This design was run with a modified .lib file in place of the original IHP SG13G2 PDK's. Gate delays, capacitances and power were changed (see the excerpt below), so these are not the results of the original IHP SG13G2. The PDK's .lef, .gds and wire RC files are unchanged.

### src/rtl/nn_pkg.sv
// Shared types for the weight memory, its update path and the serial dump engine.
// Holds only types and constants; there is no logic, latency or backpressure here.
package nn_pkg;

  localparam int NN_CLASSES = 10;
  localparam logic [7:0] UART_HDR = 8'hA5;

  typedef logic [NN_CLASSES-1:0][7:0] weight_row_t;

  typedef enum logic [2:0] {IDLE, HDR, FETCH, ROW, SUM} dump_state_t;

endpackage

### src/rtl/uart_tx_byte.sv
// 8N1 UART byte serializer, LSB first; the start bit begins on the clock after accept.
// Backpressure via valid/ready: ready is high when idle and in the last stop-bit clock, so bytes chain gaplessly.
module uart_tx_byte #(
  parameter int CLKS_PER_BIT = 868
) (
  input  logic       clk,
  input  logic       rst_n,
  input  logic       tx_valid,
  input  logic [7:0] tx_data,
  output logic       tx_ready,
  output logic       txd
);

  localparam int CNT_W = $clog2(CLKS_PER_BIT);

  logic             active;
  logic [CNT_W-1:0] bit_cnt;
  logic [3:0]       bit_idx;
  logic [8:0]       shreg;
  logic             bit_end;

  assign bit_end  = (bit_cnt == CNT_W'(CLKS_PER_BIT - 1));
  assign tx_ready = !active || (bit_end && (bit_idx == 4'd9));

  // shreg holds the data bits still to send followed by the stop bit
  always_ff @(posedge clk or negedge rst_n) begin
    if (!rst_n) begin
      active  <= 1'b0;
      bit_cnt <= '0;
      bit_idx <= '0;
      shreg   <= '1;
      txd     <= 1'b1;
    end else if (tx_valid && tx_ready) begin
      active  <= 1'b1;
      bit_cnt <= '0;
      bit_idx <= '0;
      shreg   <= {1'b1, tx_data};
      txd     <= 1'b0;
    end else if (active) begin
      if (bit_end) begin
        bit_cnt <= '0;
        if (bit_idx == 4'd9) begin
          active <= 1'b0;
          txd    <= 1'b1;
        end else begin
          bit_idx <= bit_idx + 4'd1;
          txd     <= shreg[0];
          shreg   <= {1'b1, shreg[8:1]};
        end
      end else begin
        bit_cnt <= bit_cnt + CNT_W'(1);
      end
    end
  end

endmodule

### src/rtl/weight_uart_tx.sv
// Dumps the weights RAM over UART as header, row-major weights, then a modulo-256 checksum.
// Header start bit follows the request by one clock; rows are separated by RD_LAT+1 idle clocks; requests while busy are dropped.
module weight_uart_tx
  import nn_pkg::*;
#(
  parameter int         CLASSES      = 10,
  parameter int         ROWS         = 256,
  parameter int         CLKS_PER_BIT = 868,
  parameter int         RD_LAT       = 1,
  parameter logic [7:0] HDR_BYTE     = UART_HDR
) (
  input  logic                    clk,
  input  logic                    rst_n,
  input  logic                    dump_start,
  input  logic [CLASSES-1:0][7:0] weights,
  output logic [7:0]              wram_addr,
  output logic                    bus_req,
  output logic                    busy,
  output logic                    done,
  output logic                    uart_txd
);

  localparam int ROW_W  = (ROWS > 1) ? $clog2(ROWS) : 1;
  localparam int IDX_W  = $clog2(CLASSES + 1);
  localparam int FCNT_W = $clog2(RD_LAT + 1);

  dump_state_t             state, state_nxt;
  logic [ROW_W-1:0]        row, fetch_row;
  logic [IDX_W-1:0]        idx;
  logic [7:0]              checksum;
  logic [CLASSES-1:0][7:0] row_buf;
  logic                    byte_sent;
  logic [FCNT_W-1:0]       fetch_cnt;

  logic       tx_valid, tx_ready, accept;
  logic [7:0] tx_data, buf_byte;
  logic       last_row, fetch_ready, row_drained;
  logic       start, enter_fetch, finish;

  uart_tx_byte #(.CLKS_PER_BIT(CLKS_PER_BIT)) u_tx (
    .clk      (clk),
    .rst_n    (rst_n),
    .tx_valid (tx_valid),
    .tx_data  (tx_data),
    .tx_ready (tx_ready),
    .txd      (uart_txd)
  );

  assign busy    = (state != IDLE);
  assign bus_req = busy;

  always_ff @(posedge clk or negedge rst_n) begin
    if (!rst_n) state <= IDLE;
    else        state <= state_nxt;
  end

  always_comb begin
    state_nxt = state;
    tx_valid  = 1'b0;
    tx_data   = 8'h00;
    buf_byte  = 8'h00;
    for (int i = 0; i < CLASSES; i++) begin
      if (idx == IDX_W'(i)) buf_byte = row_buf[i];
    end
    last_row    = (row == ROW_W'(ROWS - 1));
    fetch_ready = (fetch_cnt == FCNT_W'(RD_LAT));
    row_drained = (idx == IDX_W'(CLASSES));
    fetch_row   = (state == ROW) ? row + ROW_W'(1) : row;

    case (state)
      IDLE: begin
        // a request coinciding with the done pulse belongs to the finished frame
        if (dump_start && !done) state_nxt = HDR;
      end
      HDR: begin
        if (!byte_sent) begin
          tx_valid = 1'b1;
          tx_data  = HDR_BYTE;
        end else if (tx_ready) begin
          state_nxt = FETCH;
        end
      end
      FETCH: begin
        // first byte of the row goes straight from the RAM so the gap is exactly RD_LAT+1
        if (fetch_ready) begin
          tx_valid = 1'b1;
          tx_data  = weights[0];
          if (tx_ready) state_nxt = ROW;
        end
      end
      ROW: begin
        if (!row_drained) begin
          tx_valid = 1'b1;
          tx_data  = buf_byte;
        end else if (last_row) begin
          state_nxt = SUM;
        end else if (tx_ready) begin
          state_nxt = FETCH;
        end
      end
      SUM: begin
        if (!byte_sent) begin
          tx_valid = 1'b1;
          tx_data  = checksum;
        end else if (tx_ready) begin
          state_nxt = IDLE;
        end
      end
      default: state_nxt = IDLE;
    endcase

    accept      = tx_valid && tx_ready;
    start       = (state == IDLE) && (state_nxt == HDR);
    enter_fetch = (state != FETCH) && (state_nxt == FETCH);
    finish      = (state == SUM) && byte_sent && tx_ready;
  end

  always_ff @(posedge clk or negedge rst_n) begin
    if (!rst_n) begin
      row       <= '0;
      idx       <= '0;
      checksum  <= '0;
      row_buf   <= '0;
      byte_sent <= 1'b0;
      fetch_cnt <= '0;
      wram_addr <= '0;
      done      <= 1'b0;
    end else begin
      done      <= finish;
      byte_sent <= (state_nxt != state) ? 1'b0 : (byte_sent | accept);

      if (start) begin
        checksum <= '0;
        row      <= '0;
      end

      if (enter_fetch) begin
        row       <= fetch_row;
        wram_addr <= 8'(fetch_row);
        fetch_cnt <= '0;
      end else if ((state == FETCH) && !fetch_ready) begin
        fetch_cnt <= fetch_cnt + FCNT_W'(1);
      end

      if (accept && ((state == FETCH) || (state == ROW)))
        checksum <= checksum + tx_data;

      if (accept && (state == FETCH)) begin
        row_buf <= weights;
        idx     <= IDX_W'(1);
      end else if (accept && (state == ROW)) begin
        idx <= idx + IDX_W'(1);
      end
    end
  end

endmodule

### config.mk
export PLATFORM = ihp-sg13g2
export DESIGN_NAME = weight_uart_tx
export DESIGN_NICKNAME = d
export VERILOG_FILES = /design/src/rtl/nn_pkg.sv /design/src/rtl/uart_tx_byte.sv /design/src/rtl/weight_uart_tx.sv
export SDC_FILE = /design/constraint.sdc
export NUM_CORES = 1
export LEC_CHECK = 0
export BUFFER_PORTS_ARGS = -buffer_cell sg13g2_buf_4
export CAP_MARGIN = 20
export CORE_ASPECT_RATIO = 0.75
export CORE_MARGIN = 20
export CORE_UTILIZATION = 59
export CTS_CLUSTER_DIAMETER = 60
export DETAILED_ROUTE_END_ITERATION = 16
export LIB_FILES = /design/modified/sg13g2_stdcell_typ_1p20V_25C.lib
export PLACE_DENSITY = 0.82
export REMOVE_ABC_BUFFERS = 1
export SYNTH_ARGS = -nofsm -noshare
export SYNTH_HDL_FRONTEND = slang
export SYNTH_SLANG_ARGS = --single-unit
### constraint.sdc
create_clock -name clk -period 3.6 [get_ports clk]
set_input_delay 0.36 -clock clk [delete_from_list [all_inputs] [get_ports clk]]
set_output_delay 0.36 -clock clk [all_outputs]
set_load 0.01 [all_outputs]
### ihp-sg13g2_excerpts/config.mk
# From ihp-sg13g2/config.mk (excerpt)
# The design's config.mk overrides what is set with ?=.
export DONT_USE_CELLS += \
sg13g2_lgcp_1 \
sg13g2_sighold \
sg13g2_slgcp_1 \
sg13g2_dfrbp_2
export IO_PLACER_V ?= Metal2
export IO_PLACER_H ?= Metal3
export CORE_MARGIN ?= 17.5
export PLACE_DENSITY ?= 0.65
export MIN_ROUTING_LAYER    ?= Metal2
export MAX_ROUTING_LAYER    ?= Metal5
### ihp-sg13g2_excerpts/tech.lef
# From ihp-sg13g2/lef/sg13g2_tech.lef (excerpt)
LAYER Metal1
  TYPE ROUTING ;
  DIRECTION HORIZONTAL ;
  PITCH 0.42 ;
  WIDTH 0.16 ;
END Metal1
LAYER Metal2
  TYPE ROUTING ;
  DIRECTION VERTICAL ;
  PITCH 0.48 ;
  WIDTH 0.20 ;
END Metal2
LAYER Metal3
  TYPE ROUTING ;
  DIRECTION HORIZONTAL ;
  PITCH 0.42 ;
  WIDTH 0.20 ;
END Metal3
LAYER Metal4
  TYPE ROUTING ;
  DIRECTION VERTICAL ;
  PITCH 0.48 ;
  WIDTH 0.20 ;
END Metal4
LAYER Metal5
  TYPE ROUTING ;
  DIRECTION HORIZONTAL ;
  PITCH 0.42 ;
  WIDTH 0.20 ;
END Metal5
# From ihp-sg13g2/lef/sg13g2_stdcell.lef (excerpt)
SITE CoreSite
  CLASS CORE ;
  SIZE 0.48 BY 3.78 ;
END CoreSite
### ihp-sg13g2_excerpts/setRC.tcl
# From ihp-sg13g2/setRC.tcl (excerpt)
# kohm/um and pF/um, for estimates until the routed wires are extracted.
set_layer_rc -layer Metal2 -resistance 2.53519E-03 -capacitance 1.69121E-04
set_layer_rc -layer Metal3 -resistance 1.54329E-03 -capacitance 1.82832E-04
set_layer_rc -layer Metal4 -resistance 6.31424E-04 -capacitance 1.66454E-04
set_layer_rc -layer Metal5 -resistance 6.84051E-04 -capacitance 8.57431E-05
set_wire_rc -signal -resistance 2.07259E-03 -capacitance 1.73072E-04
set_wire_rc -clock -resistance 2.48603E-03 -capacitance 1.44812E-04
### ihp-sg13g2_excerpts/modified/cells.lib
/* Modified .lib (not the original IHP SG13G2 values) */
/* Excerpt of the modified library that the flow read. Cells: for some kinds of gate, the type with
   the most instances after synthesis of run 1. It also covers part of the worst setup path after
   layout of run 1. Some of that path's arcs have their delay table, with only the index points near
   the path's slews and loads. Where several tables fit an arc's edges, the slowest sets its delay;
   tables that set no delay on this path are left out. Further tables are examples, with their first
   few index points only. Everything else is left out. */
/* /design/modified/sg13g2_stdcell_typ_1p20V_25C.lib (modified) */
library (sg13g2_stdcell_typ_1p20V_25C) {
  delay_model : table_lookup;
  capacitive_load_unit (1,pf);
  leakage_power_unit : "1pW";
  time_unit : "1ns";
  voltage_unit : "1V";
  nom_voltage : 1.2;
  power_lut_template (POWER_7x7ds1) {
    variable_1 : input_transition_time;
    variable_2 : total_output_net_capacitance;
  }
  lu_table_template (TIMING_DELAY_7x7ds1) {
    variable_1 : input_net_transition;
    variable_2 : total_output_net_capacitance;
  }
  power_lut_template (passive_POWER_7x1ds1) {
    variable_1 : input_transition_time;
  }
  cell (sg13g2_a21oi_1) {
    area : 9.072;
    cell_leakage_power : 108.753;
    pin (Y) {
      direction : "output";
      function : "!((A1*A2)+B1)";
    }
    pin (A1) {
      direction : "input";
      capacitance : 0.00316462;
    }
    pin (A2) {
      direction : "input";
      capacitance : 0.00320196;
    }
    pin (B1) {
      direction : "input";
      capacitance : 0.0030222;
    }
  }
  cell (sg13g2_a22oi_1) {
    area : 10.8486;
    pin (Y) {
      direction : "output";
      function : "!((A1*A2)+(B1*B2))";
      timing () {
        related_pin : "B1";
        timing_sense : negative_unate;
        timing_type : combinational;
        when : "(A1 * !A2)";
        cell_rise (TIMING_DELAY_7x7ds1) {
          index_1 ("0.0186, 0.0966");
          index_2 ("0.0234, 0.039, 0.0648");
          values ( \
            "0.183606, 0.271101, 0.415564", \
            "0.21847, 0.306236, 0.450895" \
          );
        }
      }
    }
    pin (A1) {
      direction : "input";
      capacitance : 0.00325879;
    }
    pin (A2) {
      direction : "input";
      capacitance : 0.00325047;
    }
    pin (B1) {
      direction : "input";
      capacitance : 0.00318976;
    }
    pin (B2) {
      direction : "input";
      capacitance : 0.00316616;
    }
  }
  cell (sg13g2_and2_1) {
    area : 9.072;
    cell_leakage_power : 72.9333;
    pin (X) {
      direction : "output";
      function : "(A*B)";
    }
    pin (A) {
      direction : "input";
      capacitance : 0.00216118;
    }
    pin (B) {
      direction : "input";
      capacitance : 0.0021557;
    }
  }
  cell (sg13g2_and3_1) {
    area : 12.7008;
    pin (X) {
      direction : "output";
      function : "(A*B*C)";
      timing () {
        related_pin : "C";
        timing_sense : positive_unate;
        timing_type : combinational;
        cell_rise (TIMING_DELAY_7x7ds1) {
          index_1 ("0.174, 0.3294");
          index_2 ("0.001, 0.0234");
          values ( \
            "0.108473, 0.163476", \
            "0.130981, 0.188105" \
          );
        }
      }
    }
    pin (A) {
      direction : "input";
      capacitance : 0.00215536;
    }
    pin (B) {
      direction : "input";
      capacitance : 0.00213725;
    }
    pin (C) {
      direction : "input";
      capacitance : 0.00214411;
    }
  }
  cell (sg13g2_buf_1) {
    area : 7.2576;
    cell_leakage_power : 121.349;
    pin (X) {
      direction : "output";
      function : "A";
      timing () {
        related_pin : "A";
        timing_sense : positive_unate;
        timing_type : combinational;
        cell_rise (TIMING_DELAY_7x7ds1) {
          index_1 ("0.0966, 0.174, 0.3294");
          index_2 ("0.0234, 0.039, 0.0648");
          values ( \
            "0.0969982, 0.125369, 0.172048", \
            "0.111006, 0.139323, 0.186081", \
            "0.131758, 0.160021, 0.206568" \
          );
        }
      }
    }
    pin (A) {
      direction : "input";
      capacitance : 0.00233129;
    }
  }
  cell (sg13g2_dfrbpq_1) {
    area : 48.9888;
    cell_leakage_power : 393.097;
    pin (Q) {
      direction : "output";
      function : "IQ";
      timing () {
        related_pin : "CLK";
        timing_sense : non_unate;
        timing_type : rising_edge;
        cell_rise (TIMING_DELAY_7x7ds1) {
          index_1 ("0.0186, 0.0966, 0.174");
          index_2 ("0.001, 0.0234, 0.039, 0.0648");
          values ( \
            "0.143807, 0.203832, 0.243682, 0.309803", \
            "0.178372, 0.238926, 0.278883, 0.344674", \
            "0.201988, 0.26243, 0.302377, 0.368158" \
          );
        }
      }
    }
    pin (CLK) {
      direction : "input";
      capacitance : 0.00307434;
      internal_power () {
        rise_power (passive_POWER_7x1ds1) {
          index_1 ("0.0186, 0.0966, 0.174");
          values ( \
            "0.0117096, 0.0113001, 0.0113281" \
          );
        }
      }
    }
    pin (D) {
      direction : "input";
      capacitance : 0.00157578;
    }
    pin (RESET_B) {
      direction : "input";
      capacitance : 0.00564619;
    }
    ff (IQ,IQN) {
      clear : "RESET_B'";
      clocked_on : "CLK";
      next_state : "D";
    }
  }
  cell (sg13g2_inv_1) {
    area : 5.4432;
    cell_leakage_power : 69.9336;
    pin (Y) {
      direction : "output";
      function : "!(A)";
      timing () {
        related_pin : "A";
        timing_sense : negative_unate;
        timing_type : combinational;
        cell_rise (TIMING_DELAY_7x7ds1) {
          index_1 ("0.0186, 0.0966, 0.174");
          index_2 ("0.001, 0.0234");
          values ( \
            "0.0154235, 0.0636727", \
            "0.0298751, 0.0955342", \
            "0.0370945, 0.120773" \
          );
        }
      }
    }
    pin (A) {
      direction : "input";
      capacitance : 0.00266673;
    }
  }
  cell (sg13g2_mux2_1) {
    area : 18.144;
    cell_leakage_power : 140.413;
    pin (X) {
      direction : "output";
      function : "(!S*A0)+(S*A1)";
      internal_power () {
        related_pin : "S";
        rise_power (POWER_7x7ds1) {
          index_1 ("0.0186, 0.0966, 0.174");
          index_2 ("0.001, 0.0234");
          values ( \
            "0.00698911, 0.00728217", \
            "0.00691878, 0.00719698", \
            "0.00689476, 0.00711844" \
          );
        }
      }
    }
    pin (A0) {
      direction : "input";
      capacitance : 0.00247469;
    }
    pin (A1) {
      direction : "input";
      capacitance : 0.0025673;
    }
    pin (S) {
      direction : "input";
      capacitance : 0.00449478;
    }
  }
  cell (sg13g2_mux4_1) {
    area : 38.1024;
    pin (X) {
      direction : "output";
      function : "(A0*(!S0*!S1))+(A1*(S0*!S1))+(A2*(!S0*S1))+(A3*(S0*S1))";
      timing () {
        related_pin : "S0";
        timing_sense : negative_unate;
        timing_type : combinational;
        when : "(A2 * !A3 * S1)";
        cell_fall (TIMING_DELAY_7x7ds1) {
          index_1 ("0.0186, 0.0966, 0.174");
          index_2 ("0.001, 0.0234");
          values ( \
            "0.185093, 0.26199", \
            "0.222707, 0.299469", \
            "0.246701, 0.32338" \
          );
        }
      }
    }
    pin (A0) {
      direction : "input";
      capacitance : 0.00247634;
    }
    pin (A1) {
      direction : "input";
      capacitance : 0.00245617;
    }
    pin (A2) {
      direction : "input";
      capacitance : 0.00247513;
    }
    pin (A3) {
      direction : "input";
      capacitance : 0.0025301;
    }
    pin (S0) {
      direction : "input";
      capacitance : 0.00734141;
    }
    pin (S1) {
      direction : "input";
      capacitance : 0.00446606;
    }
  }
  cell (sg13g2_nand2_1) {
    area : 7.2576;
    cell_leakage_power : 84.4954;
    pin (Y) {
      direction : "output";
      function : "!(A*B)";
    }
    pin (A) {
      direction : "input";
      capacitance : 0.00343426;
    }
    pin (B) {
      direction : "input";
      capacitance : 0.00354396;
    }
  }
  cell (sg13g2_nand4_1) {
    area : 10.8864;
    pin (Y) {
      direction : "output";
      function : "!(A*B*C*D)";
      timing () {
        related_pin : "B";
        timing_sense : negative_unate;
        timing_type : combinational;
        cell_rise (TIMING_DELAY_7x7ds1) {
          index_1 ("0.0966, 0.174");
          index_2 ("0.001, 0.0234, 0.039, 0.0648");
          values ( \
            "0.055096, 0.127118, 0.167961, 0.233953", \
            "0.0697573, 0.159598, 0.204627, 0.272851" \
          );
        }
      }
    }
    pin (A) {
      direction : "input";
      capacitance : 0.00341653;
    }
    pin (B) {
      direction : "input";
      capacitance : 0.0035823;
    }
    pin (C) {
      direction : "input";
      capacitance : 0.00360459;
    }
    pin (D) {
      direction : "input";
      capacitance : 0.00356921;
    }
  }
  cell (sg13g2_nor2_1) {
    area : 7.2576;
    cell_leakage_power : 44.7787;
    pin (Y) {
      direction : "output";
      function : "!(A+B)";
      timing () {
        related_pin : "A";
        timing_sense : negative_unate;
        timing_type : combinational;
        cell_rise (TIMING_DELAY_7x7ds1) {
          index_1 ("0.0186, 0.0966, 0.174");
          index_2 ("0.001, 0.0234, 0.039");
          values ( \
            "0.0352362, 0.14525, 0.220665", \
            "0.0551129, 0.171394, 0.247062", \
            "0.0659131, 0.194205, 0.270838" \
          );
        }
      }
    }
    pin (A) {
      direction : "input";
      capacitance : 0.00264539;
    }
    pin (B) {
      direction : "input";
      capacitance : 0.00253958;
    }
  }
  cell (sg13g2_o21ai_1) {
    area : 9.072;
    cell_leakage_power : 97.5128;
    pin (Y) {
      direction : "output";
      function : "!((A1+A2)*B1)";
      timing () {
        related_pin : "A1";
        timing_sense : negative_unate;
        timing_type : combinational;
        cell_rise (TIMING_DELAY_7x7ds1) {
          index_1 ("0.0186, 0.0966, 0.174");
          index_2 ("0.001, 0.0234, 0.039");
          values ( \
            "0.0461206, 0.154303, 0.228379", \
            "0.0657903, 0.176662, 0.250934", \
            "0.07858, 0.195798, 0.270341" \
          );
        }
      }
      internal_power () {
        related_pin : "B1";
        rise_power (POWER_7x7ds1) {
          index_1 ("0.0186, 0.0966");
          index_2 ("0.001, 0.0234");
          values ( \
            "0.00131187, 0.00170969", \
            "0.00119306, 0.00152686" \
          );
        }
      }
    }
    pin (A1) {
      direction : "input";
      capacitance : 0.00286582;
    }
    pin (A2) {
      direction : "input";
      capacitance : 0.00283951;
    }
    pin (B1) {
      direction : "input";
      capacitance : 0.00272819;
    }
  }
  cell (sg13g2_or2_1) {
    area : 9.072;
    cell_leakage_power : 132.129;
    pin (X) {
      direction : "output";
      function : "(A+B)";
      timing () {
        related_pin : "A";
        timing_sense : positive_unate;
        timing_type : combinational;
        cell_rise (TIMING_DELAY_7x7ds1) {
          index_1 ("0.0186, 0.0966, 0.174");
          index_2 ("0.001, 0.0234, 0.039");
          values ( \
            "0.043966, 0.095426, 0.129304", \
            "0.0729537, 0.124822, 0.158741", \
            "0.0916477, 0.144194, 0.178081" \
          );
        }
      }
    }
    pin (A) {
      direction : "input";
      capacitance : 0.00274031;
    }
    pin (B) {
      direction : "input";
      capacitance : 0.0025498;
    }
  }
  cell (sg13g2_xnor2_1) {
    area : 14.5152;
    cell_leakage_power : 144.128;
    pin (Y) {
      direction : "output";
      function : "!(A^B)";
      timing () {
        related_pin : "A";
        timing_sense : non_unate;
        timing_type : combinational;
        cell_rise (TIMING_DELAY_7x7ds1) {
          index_1 ("0.0186, 0.0966, 0.174");
          index_2 ("0.001, 0.0234");
          values ( \
            "0.0636434, 0.218106", \
            "0.0958672, 0.255742", \
            "0.115885, 0.288249" \
          );
        }
      }
    }
    pin (A) {
      direction : "input";
      capacitance : 0.0059591;
    }
    pin (B) {
      direction : "input";
      capacitance : 0.00539361;
    }
  }
}
Results with the modified .lib:
---- After elaboration in Yosys (flattened, before gate mapping) ----
Cells that the tools add are included.
cells by class
  add/subtract/negate cells ............... 6
  eq/ne operators ......................... 22
  muxes and demuxes ....................... 57
  bitwise logic cells ..................... 1
  reduce and logical (&&, ||, !) cells .... 28
operators with widths
  operator                 number
  $mux W8                  18
  $mux W9                  4
  $pmux W8 S4              1
  $mux W10                 3
  $mux W3                  9
  $mux W4                  6
  $eq A4 B3 Y1 const B     4
  $eq A4 B4 Y1 const B     4
  $pmux W3 S5              1
  $mux W1                  14
  $reduce_bool A2 Y1       6
  $logic_and A1 B1 Y1      11
  $add A10 B1 Y10 const B  1
  $eq A10 B10 Y1 const B   1
  $eq A3 B2 Y1 const B     3
  $add A4 B1 Y4 const B    2
  $add A8 B1 Y8 const B    1
  $add A8 B8 Y8            1
  $eq A4 B2 Y1 const B     2
  $eq A8 B8 Y1 const B     1
  $eq A3 B1 Y1 const B     2
  $eq A4 B1 Y1 const B     1
  $logic_not A4 Y1         1
  $eq A3 B3 Y1 const B     1
  13 further kinds         16
storage, ports and cells
  bits in registers ....................... 139
  bits of input ports ..................... 83
  output and inout port bits .............. 12
  word-level logic and storage cells ...... 137

---- Longest topological paths before layout ----
Gate-level depths: netlist of run 1.
  depth after elaboration ................. 15
  gate-level depth with buffers ........... 17
  depth with buffers taken out ............ 11

---- Hierarchy ----
A second synthesis of run 1 with hierarchy kept.
unflattened totals
  cell total of the unflattened synthesis .. 782
  area total of the unflattened synthesis .. 13,964.6 µm²
by module, submodules not included
  module          instances  cells each  area an instance (µm²)  seq. area each (µm²)
  weight_uart_tx  1          638         11,638.6                5,584.7
  uart_tx_byte    1          144         2,326.0                 1,175.7

---- Worst setup path after synthesis of run 1 ----
No wires, ideal clock.
  kind .................................... input -> register
  start point ............................. input port weights[0] (netlist name)
  end point ............................... register checksum[6]
  setup time .............................. 110 ps
  arrival time ............................ 1,488 ps
  required time ........................... 3,490 ps
  slack ................................... 2,002 ps
  stages .................................. 10
  cell sequence ........................... nand3_1 a21o_1 and4_1 a21o_2 a22oi_1 nand4_1 nand3_1 mux2_2 a21oi_2 nand3b_1
on the way
  cells in the longest elaborated chain, start to end .. 4
RTL lines
  what                  line                   source
  from (decl)           weight_uart_tx.sv:15   input logic [CLASSES-1:0][7:0] weights,
  $mux W8               weight_uart_tx.sv:85   if (fetch_ready) begin
  $pmux W8 S4           weight_uart_tx.sv:70   case (state)
  $add A8 B8 Y8         weight_uart_tx.sv:146  checksum <= checksum + tx_data;
  $mux W8               weight_uart_tx.sv:145  if (accept && ((state == FETCH) || (state == ROW)))
  to (signal assigned)  weight_uart_tx.sv:146
  to (decl)             weight_uart_tx.sv:30   logic [7:0] checksum;
No other way between the ends.
A chain may end at the register's enable or synchronous reset.

---- Worst setup path in the final report of run 1 ----
  start point ............................. register idx[2]
  end point ............................... register checksum[6]
on the way
  cells in the longest elaborated chain, start to end .. 15
  elaborated cells between the ends (all ways) .. 34
  classes of those cells .................. 1 x add/sub; 11 x eq/ne; 17 x mux; 5 x reduce/logical
RTL lines
  what                    line                   source
  from (decl)             weight_uart_tx.sv:29   logic [IDX_W-1:0] idx;
  from (signal assigned)  weight_uart_tx.sv:152  idx <= idx + IDX_W'(1);
  $logic_not A4 Y1        weight_uart_tx.sv:63   if (idx == IDX_W'(i)) buf_byte = row_buf[i];
  $mux W8 (10 in series)  weight_uart_tx.sv:63
  $mux W8                 weight_uart_tx.sv:92   if (!row_drained) begin
  $pmux W8 S4             weight_uart_tx.sv:70
  $add A8 B8 Y8           weight_uart_tx.sv:146
  $mux W8                 weight_uart_tx.sv:145
Parallel ways exist; a longest one is shown, timed or not.

---- Cells and area after synthesis of run 1, for the excerpt's cell types ----
instances and area
  cell type         number  area of all instances (µm²)
  dfrbpq_1          138     6,760.5
  mux2_1            107     1,941.4
  o21ai_1           65      589.7
  nand2_1           59      428.2
  nor2_1            48      348.4
  buf_1             45      326.6
  and2_1            27      244.9
  a21oi_1           26      235.9
  inv_1             20      108.9
  xnor2_1           17      246.8
  nand4_1           14      152.4
  a22oi_1           14      151.9
  and3_1            9       114.3
  mux4_1            4       152.4
  or2_1             4       36.3
  other types (23)  164     1,990.4
  all cells         761     13,828.8

---- Worst setup path after layout of run 1, arc by arc ----
With extracted wires. A load is pins plus wire; the timer also models wire resistance, so a delay can differ from the table's value at that load.
start of the path
  kind .................................... register -> register
  clock arrival at the launching flip-flop .. 0.2286 ns
arc by arc
  cell type  timing arc  edge in and out  wire delay to the input (ns)  slew at the input (ns)  load (pF)  cell delay (ns)
  dfrbpq_1   CLK->Q      rise->rise       0.0000                        0.0163                  0.0309     0.2217
  buf_1      A->X        rise->rise       0.0004                        0.1203                  0.0472     0.1439
  buf_1      A->X        rise->rise       0.0010                        0.1281                  0.0378     0.1286
  mux4_1     S0->X       rise->fall       0.0007                        0.1038                  0.0083     0.2500
  nand2_1    B->Y        fall->rise       0.0001                        0.0506                  0.0046     0.0447
  nand3_1    C->Y        rise->fall       0.0000                        0.0385                  0.0090     0.1035
  a22oi_1    B1->Y       fall->rise       0.0001                        0.0881                  0.0310     0.2574
  and3_1     C->X        rise->rise       0.0003                        0.2783                  0.0127     0.1529
  nand3_1    C->Y        rise->fall       0.0002                        0.0502                  0.0190     0.1639
  nand4_1    B->Y        fall->rise       0.0002                        0.1622                  0.0274     0.1659
  nand3_1    A->Y        rise->fall       0.0002                        0.1329                  0.0163     0.1691
  mux2_2     S->X        fall->rise       0.0003                        0.1525                  0.0119     0.1849
  a21oi_2    A2->Y       rise->fall       0.0001                        0.0437                  0.0040     0.0547
  nand3b_1   A_N->Y      fall->fall       0.0000                        0.0629                  0.0028     0.0967
end of the path
  arrival time ............................ 2.3704 ns
  required time ........................... 3.7079 ns
  slack ................................... 1.3375 ns

Results with the modified .lib:
==> impl_metrics.tcl, run 1 <==
set metrics [dict create \
    synthTopCellsByArea "dfrbpq_1 (49%), mux2_1 (14%), o21ai_1 (4.3%), nand2_1 (3.1%), nand3_1 (2.8%)" \
    wl_metal3_mm 12.4 \
    metal2_length_mm 15.0 \
    first_pass_iters 4 \
    dieArea_mm2 0.0374 \
    worst_pin_slew_ps 488 \
    path_buf_inv 2 \
    clk_pin_slew_worst_paths_ps 20 \
    power.leakage_uw 0.478 \
    wire_per_inst_um 31.1 \
    clk_latency_ps 230 \
    cp.required_ps 3710 \
    synth.most_common_cell "dfrbpq_1" \
    place_inst 857 \
    postCtsSetupRepairBufs 0 \
    io_buffers 94 \
    setup_violations 0 \
    placed_cell_area_mm2 0.0150 \
    drt_iter0_drc 448 \
    multi_input_area_mm2 0.00622 \
    syn_inst 761 \
    fin_cells 916 \
    hpwlAfterDp_mm 21.2 \
    pre_cts_ws_ps 1490 \
    hold_viol 0 \
    vias 6199 \
    ctsHtreeMaxLevel 5 \
    holdBufCountCts 0 \
    violations "max-fanout violations" \
    drv_fanout 1 \
    slowest_stage "a22oi_1" \
    grt_max_degree 17 \
    grt_pass1_vias 6449 \
    crit_chain "buf_1 > buf_1 > mux4_1 > nand2_1 > nand3_1 > a22oi_1 > and3_1 > nand3_1 > nand4_1 > nand3_1 > mux2_2 > a21oi_2 > nand3b_1" \
    antennaDiodeCount 0 \
    syn_to_final_growth_pct 19.7 \
    synth_common_cells "dfrbpq_1 (138), mux2_1 (107), o21ai_1 (65)" \
    io_pins 95 \
    rr_worst_depth 13 \
    wirelength_mm 28.5 \
    cpPeakStageDelay_ps 260 \
    worstHoldPathCells 2 \
    yosys.cell_types.count 38 \
    worst_path_dominant_cell_family "simple AND/OR/NAND/NOR gates" \
    start_util_pct 61.1 \
    antenna_found_initial 0 \
    crit_type "reg -> reg" \
    ys_ff_latch 138 \
    die_x_um 217 \
    cp.arrival_ps 2370 \
    total_power_uw 3950 \
    die_y_um 173 \
    drcViolationCount 0 \
    max-vdd-ir-drop_mv 4.14 \
    cap_violations 0 \
    rr_startpoint "idx[2]" \
    hold_path_end "wram_addr[3]" \
    track_usage_pct 10.3 \
    drtAntennaViolNets 0 \
    hp-class "reg -> reg" \
    fin_nets 991 \
    globalplace.congestion 0.541 \
    reg2reg_slack_ps 1340 \
    ff_latch_area_mm2 0.00676 \
    grt_pass1_wl_mm 44.9 \
    ys.flop_type "dfrbpq_1" \
    fin_setup_tns_ps 0 \
    cts_root_buffer "buf_8" \
    syn-cell-area_mm2 0.0138 \
    powerDensity_mw_per_mm2 239 \
    tap_cells 0 \
    syn_avg_cell_area_um2 18.2 \
    finalWorstSetupSlack_ps 1340 \
    fillCellCount 927 \
    cts_made_buffers 49 \
    metal4_length_um 918 \
    clockBufferDepth 3 \
    final_cell_area_mm2 0.0166 \
    cts-resized-gates 0 \
    min_period_ps 2260 \
    yosysTopAreaCell "dfrbpq_1" \
    vias_per_cell 6.77 \
    finalMaxSlewViolations 0 \
    rows 34 \
    post-route-period-util_pct 62.8 \
    rsz0062_at_grt "false" \
    cts.sinks 138 \
    cts_tree "done" \
    max_freq_mhz 442 \
    r2r-end "checksum[6]" \
    synth_top_area_share_pct 48.9 \
    worst_path_most_repeated_cell "nand3_1" \
    min_from "wram_addr[3]" \
    end_kind "register" \
    yosysSeqAreaShare_pct 48.9 \
    crit_path_max_fanout 8 \
    drive_above_1_share_pct 18.3 \
    crit_path_start_kind "register" \
    slew_headroom_pct 80.6 \
    fin_skew_ps 10.9 \
    gr-total-overflow 0 \
    outcome "complete, but fails checks" \
    coreArea_mm2 0.0226 \
    yosys_warnings 1 \
]
-- per-stage QoR --
| step | util [%] | hold WS [ps] |
|---|---|---|
| final | 73.1 | 246 |
| after global routing | 73.1 | 236 |
| after CTS | 73.1 | 249 |
| after detailed placement | 66.1 | 245 |
| after global placement | 66.1 | 241 |
| after floorplan | - | 230 |
-- flip-flops by register name (all words and copies together) (netlist names) --
| name | cells |
|---|---|
| u_tx.shreg | 8 |
| done | 1 |
| idx | 4 |
| u_tx.active | 1 |
| wram_addr | 8 |
| u_tx.bit_idx | 4 |
| state | 3 |
| row | 8 |
| fetch_cnt | 1 |
| u_tx.txd | 1 |
| checksum | 8 |
| u_tx.bit_cnt | 10 |
| row_buf | 80 |
| byte_sent | 1 |
-- worst max path at each step --
stage | slack [ps] | endpoint | depth (start not counted) | start
2_1_floorplan | 1500 | checksum[7] | 11 | idx[0]
3_3_place_gp | 1640 | checksum[6] | 13 | idx[2]
3_5_place_dp | 1490 | checksum[6] | 13 | idx[2]
4_1_cts | 1410 | checksum[6] | 13 | idx[2]
5_1_grt | 1250 | checksum[6] | 13 | idx[2]
6_report | 1340 | checksum[6] | 13 | idx[2]
-- power breakdown --
part           total [µW]  internal [µW]  switching, µW
clock                1690           1090            593
combinational        76.1           38.9           37.1
sequential           2190           2190          0.771
-- cells by family (layout without fill, tap and decap cells) --
| logic type | count (synthesis) | after routing | synth area share [%] |
|---|---|---|---|
| and+or+nand+nor | 264 | 264 | 17.0 |
| DFF | 138 | 138 | 48.9 |
| AOI/OAI and AO/OA | 133 | 133 | 9.85 |
| muxes | 112 | 112 | 15.3 |
| buffers and inverters | 87 | 242 | 6.13 |
| xor gates and xnor gates | 27 | 27 | 2.83 |
-- worst min-delay path, stage by stage, from the launching register on --
cell	delay, ps
dfrbpq_1	160
nand2_1	30
o21ai_1	30
-- cell type report --
type                       instances  share of cell area [%]
clock buffer                      59                    9.64
multi-input combinational        536                    37.6
inverter                          23                   0.789
sequential                       138                    40.8
timing repair buffer             160                    11.1
-- cells in the final DEF, fill, tap and decap left out, drive strengths merged, types with 17 or more instances in the layout --
cell,instances
inv,23
and2,27
mux2,108
a21oi,27
dfrbpq,138
nand3,43
nor2b,22
o21ai,65
buf,219
nand2,59
nor2,51
xnor2,17
-- routing by layer --
metal / share of wire [%] / up-vias / track usage, %
Metal4: 3.2 / 7 / 0.0983
Metal5: 0.47 / - / 0.156
Metal1: - / 3090 / -
Metal2: 53 / 2914 / 26.3
Metal3: 44 / 188 / 16.2
(Power assumes the default switching activity.)
==> inputs of run 2 (changes only) <==
--- a/config.mk
+++ b/config.mk
@@ -5,15 +5,16 @@
 export SDC_FILE = /design/constraint.sdc
 export NUM_CORES = 1
 export LEC_CHECK = 0
+export ABC_AREA = 1
 export BUFFER_PORTS_ARGS = -buffer_cell sg13g2_buf_4
 export CAP_MARGIN = 20
 export CORE_ASPECT_RATIO = 0.75
 export CORE_MARGIN = 20
-export CORE_UTILIZATION = 59
+export CORE_UTILIZATION = 52
 export CTS_CLUSTER_DIAMETER = 60
 export DETAILED_ROUTE_END_ITERATION = 16
 export LIB_FILES = /design/modified/sg13g2_stdcell_typ_1p20V_25C.lib
-export PLACE_DENSITY = 0.82
+export PLACE_DENSITY = 0.78
 export REMOVE_ABC_BUFFERS = 1
 export SYNTH_ARGS = -nofsm -noshare
 export SYNTH_HDL_FRONTEND = slang
==> constraint.sdc (replaced) <==
create_clock -name clk -period 1.91 [get_ports clk]
set_input_delay 0.191 -clock clk [delete_from_list [all_inputs] [get_ports clk]]
set_output_delay 0.191 -clock clk [all_outputs]
set_load 0.01 [all_outputs]
Results with the modified .lib:
==> run 2 against run 1 <==
Net effect: the run still ends with max-fanout violations unresolved; via count fell by 11%; routed wire length fell by 11%; clock skew fell by 2.1 ps; critical endpoint unchanged.
==> impl_metrics.tcl, run 2 <==
set metrics [dict create \
    path_buf_inv 1 \
    synth_top_area_share_pct 55.2 \
    reg2reg_slack_ps 160 \
    wirelength_mm 25.2 \
    coreArea_mm2 0.0227 \
    setup_violations 0 \
    p_comb_share_pct 11.5 \
    final_cell_mix "dfrbpq_1 (138), buf_4 (94), o21ai_1 (81)" \
    crit_path_start_kind "register" \
    worst_pin_slew_ps 347 \
    power.leakage_uw 0.547 \
    cp.required_ps 2010 \
    yosys.area_share.simple_pct 19.0 \
    largest_register_ffs 80 \
    cts_tree "done" \
    yosysTopAreaCell "dfrbpq_1" \
    power.share.clock_pct 34.2 \
    synthTopCellsByArea "dfrbpq_1 (55%), mux2_1 (10%), o21ai_1 (6.0%), nand2_1 (4.4%), nor2_1 (3.9%)" \
    vias 5499 \
    powerDensity_mw_per_mm2 604 \
    pre_cts_ws_ps 223 \
    die_x_um 217 \
    postCtsSetupRepairBufs 0 \
    hpwlAfterDp_mm 19.3 \
    crit_path_max_fanout 6 \
    min_from "weights[14]" \
    drive_above_1_share_pct 22.9 \
    synth_xor_area_share_pct 0.474 \
    syn_inst 709 \
    drt_iter0_drc 285 \
    p_sw_uw 1850 \
    antennaDiodeCount 0 \
    cap_violations 0 \
    cts-resized-gates 0 \
    first_pass_iters 5 \
    fin_nets 966 \
    finalMaxSlewViolations 0 \
    synth_common_cells "dfrbpq_1 (138), o21ai_1 (81), inv_1 (78)" \
    cpPeakStageDelay_ps 260 \
    ys_ff_latch 138 \
    clk_latency_ps 230 \
    rr_startpoint "idx[1]" \
    post-route-period-util_pct 91.8 \
    outcome "complete, but fails checks" \
    yosys_warnings 1 \
    finalWorstSetupSlack_ps 157 \
    r2r-end "checksum[6]" \
    crit_chain "nor2_2 > nand2_1 > inv_1 > a22oi_1 > nand4_1 > o21ai_1 > o21ai_1 > nor2_1 > nor2b_1 > nor2_1 > nor2b_2 > nor2b_2 > nor2b_2 > nor2b_2 > xor2_1 > o21ai_1" \
    violations "max-fanout violations" \
    syn_to_final_growth_pct 25.5 \
    yosys.cell_types.count 32 \
    crit_type "reg -> reg" \
    hold_viol 0 \
    grt_max_degree 17 \
    rows 34 \
    io_pins 95 \
    cts_root_buffer "buf_8" \
    track_usage_pct 9.13 \
    fin_skew_ps 8.80 \
    drcViolationCount 0 \
    cp.arrival_ps 1850 \
    io_buffers 94 \
    final_common_cell "dfrbpq_1" \
    fin_setup_tns_ps 0 \
    end_kind "register" \
    max_freq_mhz 570 \
    worstHoldPathCells 3 \
    tap_cells 0 \
    rr_worst_depth 16 \
    worst_path_most_repeated_cell "nor2b_2" \
    syn-cell-area_mm2 0.0123 \
    grt_pass1_wl_mm 40.2 \
    antenna_found_initial 0 \
    dieArea_mm2 0.0376 \
    synth_mux_area_share_pct 10.1 \
    drtAntennaViolNets 0 \
    slowest_stage "dfrbpq_1" \
    hp-class "in -> reg" \
    start_util_pct 54.0 \
    worst_path_dominant_cell_family "simple AND/OR/NAND/NOR gates" \
    synth_comb_area_leader "simple AND/OR/NAND/NOR gates" \
    ys.flop_type "dfrbpq_1" \
    min_period_ps 1750 \
    die_y_um 173 \
    yosysSeqAreaShare_pct 55.2 \
    p_sw_share_pct 19.9 \
    drv_fanout 1 \
    vias_per_cell 6.17 \
    p_seq_share_pct 54.3 \
    grt_pass1_vias 5854 \
    gr-total-overflow 0 \
    cts.sinks 138 \
    clk_pin_slew_worst_paths_ps 20 \
    globalplace.congestion 0.532 \
    slew_headroom_pct 86.2 \
    clockBufferDepth 3 \
    p_int_uw 7450 \
    ctsHtreeMaxLevel 5 \
    cp.depth 16 \
    reg_top3 "row_buf: 80 flops, u_tx.bit_cnt: 10 flops" \
    top_register "row_buf" \
    synth.most_common_cell "dfrbpq_1" \
    rsz0062_at_grt "false" \
    hold_path_end "row_buf[14]" \
    holdBufCountCts 0 \
    cts_made_buffers 49 \
    synth_compound_area_share_pct 9.43 \
    wire_per_inst_um 28.3 \
    syn_avg_cell_area_um2 17.3 \
    max-vdd-ir-drop_mv 7.58 \
]
## run 2: area by class of cell
cell class	count	area (µm²)
fill	992	7320
sequential	138	6760
multi-input combinational	462	4780
timing repair buffer	144	1730
clock buffer	59	1590
inverter	88	515
## run 2: tightest hold or removal path, delay by kind of cell
family | cells | cell delay [ps]
AO/OA/AOI/OAI | 1 | 30
buffers and inverters | 1 | 40
AND/OR/NAND/NOR | 1 | 30
## run 2: logic make-up (layout without fill, tap and decap cells)
logic type,after synthesis,after routing
compound gates,121,121
xor+xnor,4,4
buf+inv,109,291
flops,138,138
mux,68,68
simple gates,269,269
## run 2: metal layers
layer	GRT usage [%]	wire [µm]
Metal2	22.1	13100
Metal3	14.8	11200
Metal4	0.396	956
Metal5	0	20
## run 2: worst max path at each step
stage | endpoint | slack [ps] | startpoint
2_1_floorplan | idx[3] | -1200 | u_tx.bit_cnt[8]
3_3_place_gp | checksum[6] | 340 | idx[1]
3_5_place_dp | checksum[6] | 220 | idx[1]
4_1_cts | checksum[6] | 180 | idx[1]
5_1_grt | checksum[6] | 30 | idx[1]
6_report | checksum[6] | 160 | idx[1]
## run 2: power by group through the flow
stage                     registers (µW)  logic [µW]  clock network [µW]
after floorplan                     5020         680                   0
after global placement              5050        1020                   0
after detailed placement            5070        1050                   0
after CTS                           5050        1070                3180
after global routing                5090        1190                3320
final                               5050        1070                3180
## run 2: per-stage QoR
step / area (µm²) / util, % / hold slack (ps) / power (µW) / instances
2_1_floorplan: 12100 / - / 231 / 5700 / 688
3_3_place_gp: 13800 / 60.7 / 243 / 6060 / 832
3_5_place_dp: 13800 / 60.7 / 244 / 6120 / 832
4_1_cts: 15400 / 67.7 / 79.4 / 9300 / 891
5_1_grt: 15400 / 67.7 / 70.2 / 9610 / 891
6_report: 15400 / 67.7 / 94.1 / 9290 / 891
==> inputs of run 3 (changes only) <==
--- a/config.mk
+++ b/config.mk
@@ -13,9 +13,11 @@
 export CORE_UTILIZATION = 52
 export CTS_CLUSTER_DIAMETER = 60
 export DETAILED_ROUTE_END_ITERATION = 16
+export HOLD_SLACK_MARGIN = 0.1
 export LIB_FILES = /design/modified/sg13g2_stdcell_typ_1p20V_25C.lib
 export PLACE_DENSITY = 0.78
 export REMOVE_ABC_BUFFERS = 1
 export SYNTH_ARGS = -nofsm -noshare
 export SYNTH_HDL_FRONTEND = slang
 export SYNTH_SLANG_ARGS = --single-unit
+export TNS_END_PERCENT = 1
Results with the modified .lib:
==> run 3 against run 2 <==
Net effect: the flow still finishes with violations (max-fanout violations); routed wire length is 1.9% higher; total power rose by 0.20%; critical path depth unchanged; sequential share of layout area decreased by 0.78 points; cell area up 1.8%; clock skew decreased by 1.7 ps; non-clock buffer count is 17 higher; register-to-register slack about the same.
==> impl_metrics.tcl, run 3 (synthesis gave the netlist of run 2 again) <==
set metrics [dict create \
    r2r-end "checksum[6]" \
    rr_startpoint "idx[1]" \
    fin_skew_ps 7.08 \
    largest_register_ffs 80 \
    clk_latency_ps 230 \
    start_util_pct 54.0 \
    p_sw_uw 1850 \
    drtAntennaViolNets 0 \
    power.share.clock_pct 34.1 \
    grt_max_degree 17 \
    final_common_cell "dfrbpq_1" \
    holdBufCountCts 10 \
    finalMaxSlewViolations 0 \
    drt_iter0_drc 329 \
    power.leakage_uw 0.538 \
    grt_pass1_wl_mm 40.6 \
    coreArea_mm2 0.0227 \
    io_pins 95 \
    antennaDiodeCount 0 \
    hpwlAfterDp_mm 19.3 \
    top_register "row_buf" \
    antenna_found_initial 0 \
    final_cell_mix "dfrbpq_1 (138), buf_4 (94), o21ai_1 (81)" \
    cap_violations 0 \
    rsz0062_at_grt "false" \
    tap_cells 0 \
    clockBufferDepth 3 \
    critPathLaunch "idx[1]" \
    crit_path_start_kind "register" \
    final_cell_area_mm2 0.0157 \
    hp-class "in -> reg" \
    first_pass_iters 4 \
    p_seq_share_pct 54.2 \
    cp.arrival_ps 1850 \
    drv_fanout 1 \
    hold_viol 0 \
    reg_top3 "row_buf: 80 flops, u_tx.bit_cnt: 10 flops" \
    placed_cell_area_mm2 0.0138 \
    cts_root_buffer "buf_8" \
    cts-resized-gates 0 \
    cts_tree "done" \
    worstHoldPathCells 3 \
    gr-total-overflow 0 \
    p_comb_share_pct 11.7 \
    track_usage_pct 9.22 \
    vias_per_cell 6.16 \
    slew_headroom_pct 86.4 \
    postCtsSetupRepairBufs 0 \
    hold_path_end "row_buf[11]" \
    cts.sinks 138 \
    drcViolationCount 0 \
    setup_violations 0 \
    reg2reg_slack_ps 160 \
    drive_above_1_share_pct 22.5 \
    powerDensity_mw_per_mm2 595 \
    finish.utilization_pct 69.0 \
    cp.required_ps 2010 \
    clk_pin_slew_worst_paths_ps 20 \
    p_sw_share_pct 19.9 \
    wirelength_mm 25.7 \
    globalplace.congestion 0.532 \
    syn_to_final_growth_pct 27.8 \
    outcome "complete, but fails checks" \
    min_period_ps 1750 \
    die_y_um 173 \
    vias 5592 \
    rows 34 \
    die_x_um 217 \
    fin_nets 983 \
    wire_per_inst_um 28.3 \
    ctsHtreeMaxLevel 5 \
    p_int_uw 7460 \
    max-vdd-ir-drop_mv 8.05 \
    grt_pass1_vias 5893 \
    violations "max-fanout violations" \
    post-route-period-util_pct 91.5 \
    rr_worst_depth 16 \
    crit_path_max_fanout 6 \
    dieArea_mm2 0.0376 \
    min_from "weights[11]" \
    cts_made_buffers 49 \
    max_freq_mhz 572 \
    worst_pin_slew_ps 340 \
    io_buffers 94 \
    crit_type "reg -> reg" \
    end_kind "register" \
]
run 3: cell count changes in the layout (fill, tap and decap cells not counted):
| cell | delta |
|---|---|
| dlygate4sd3_1 | +17 |
run 3: worst max path at each step:
| stage | to | slack, ps | cells past startpoint |
|---|---|---|---|
| 6_report | checksum[6] | 160 | 16 |
| 2_1_floorplan | idx[3] | -1200 | 9 |
| 5_1_grt | checksum[6] | 30 | 16 |
| 3_3_place_gp | checksum[6] | 340 | 20 |
| 4_1_cts | checksum[6] | 180 | 16 |
| 3_5_place_dp | checksum[6] | 220 | 16 |
run 3: critical path, cell delays in order, from the launching register on:
cell	delay (ps)
dfrbpq_1	270
nor2_2	90
nand2_1	160
inv_1	120
a22oi_1	110
nand4_1	100
o21ai_1	90
o21ai_1	70
nor2_1	80
nor2b_1	60
nor2_1	80
nor2b_2	110
nor2b_2	30
nor2b_2	40
nor2b_2	30
xor2_1	110
o21ai_1	70
run 3: metrics by stage:
stage / total power [µW] / hold slack, ps / setup TNS, ps / std cells / setup slack (ps)
floorplan: 5700 / 231 / -114480 / 688 / -1200
global placement: 6060 / 243 / 0 / 832 / 339
detailed placement: 6120 / 244 / 0 / 832 / 223
CTS: 9310 / 101 / 0 / 901 / 178
global route: 9630 / 102 / 0 / 908 / 33.6
finish: 9310 / 116 / 0 / 908 / 163
run 3: power by group through the flow:
stage / sequential, µW / combinational [µW] / clock, µW
floorplan: 5020 / 680 / 0
global placement: 5050 / 1020 / 0
detailed placement: 5070 / 1050 / 0
CTS: 5050 / 1080 / 3180
global route: 5090 / 1210 / 3330
finish: 5050 / 1090 / 3180
run 3: final cells by class:
cell class | instances | area, µm²
Fill cell | 972 | 7050
Sequential cell | 138 | 6760
Multi-Input combinational cell | 462 | 4780
Timing Repair Buffer | 161 | 2010
Clock buffer | 59 | 1590
Inverter | 88 | 515
run 3: per-layer routing:
layer,vias to the layer above,routed length [µm],GRT usage [%]
Metal5,-,31,0
Metal3,159,11200,14.9
Metal4,3,1000,0.454
Metal2,2570,13500,22.4
Metal1,2860,-,-
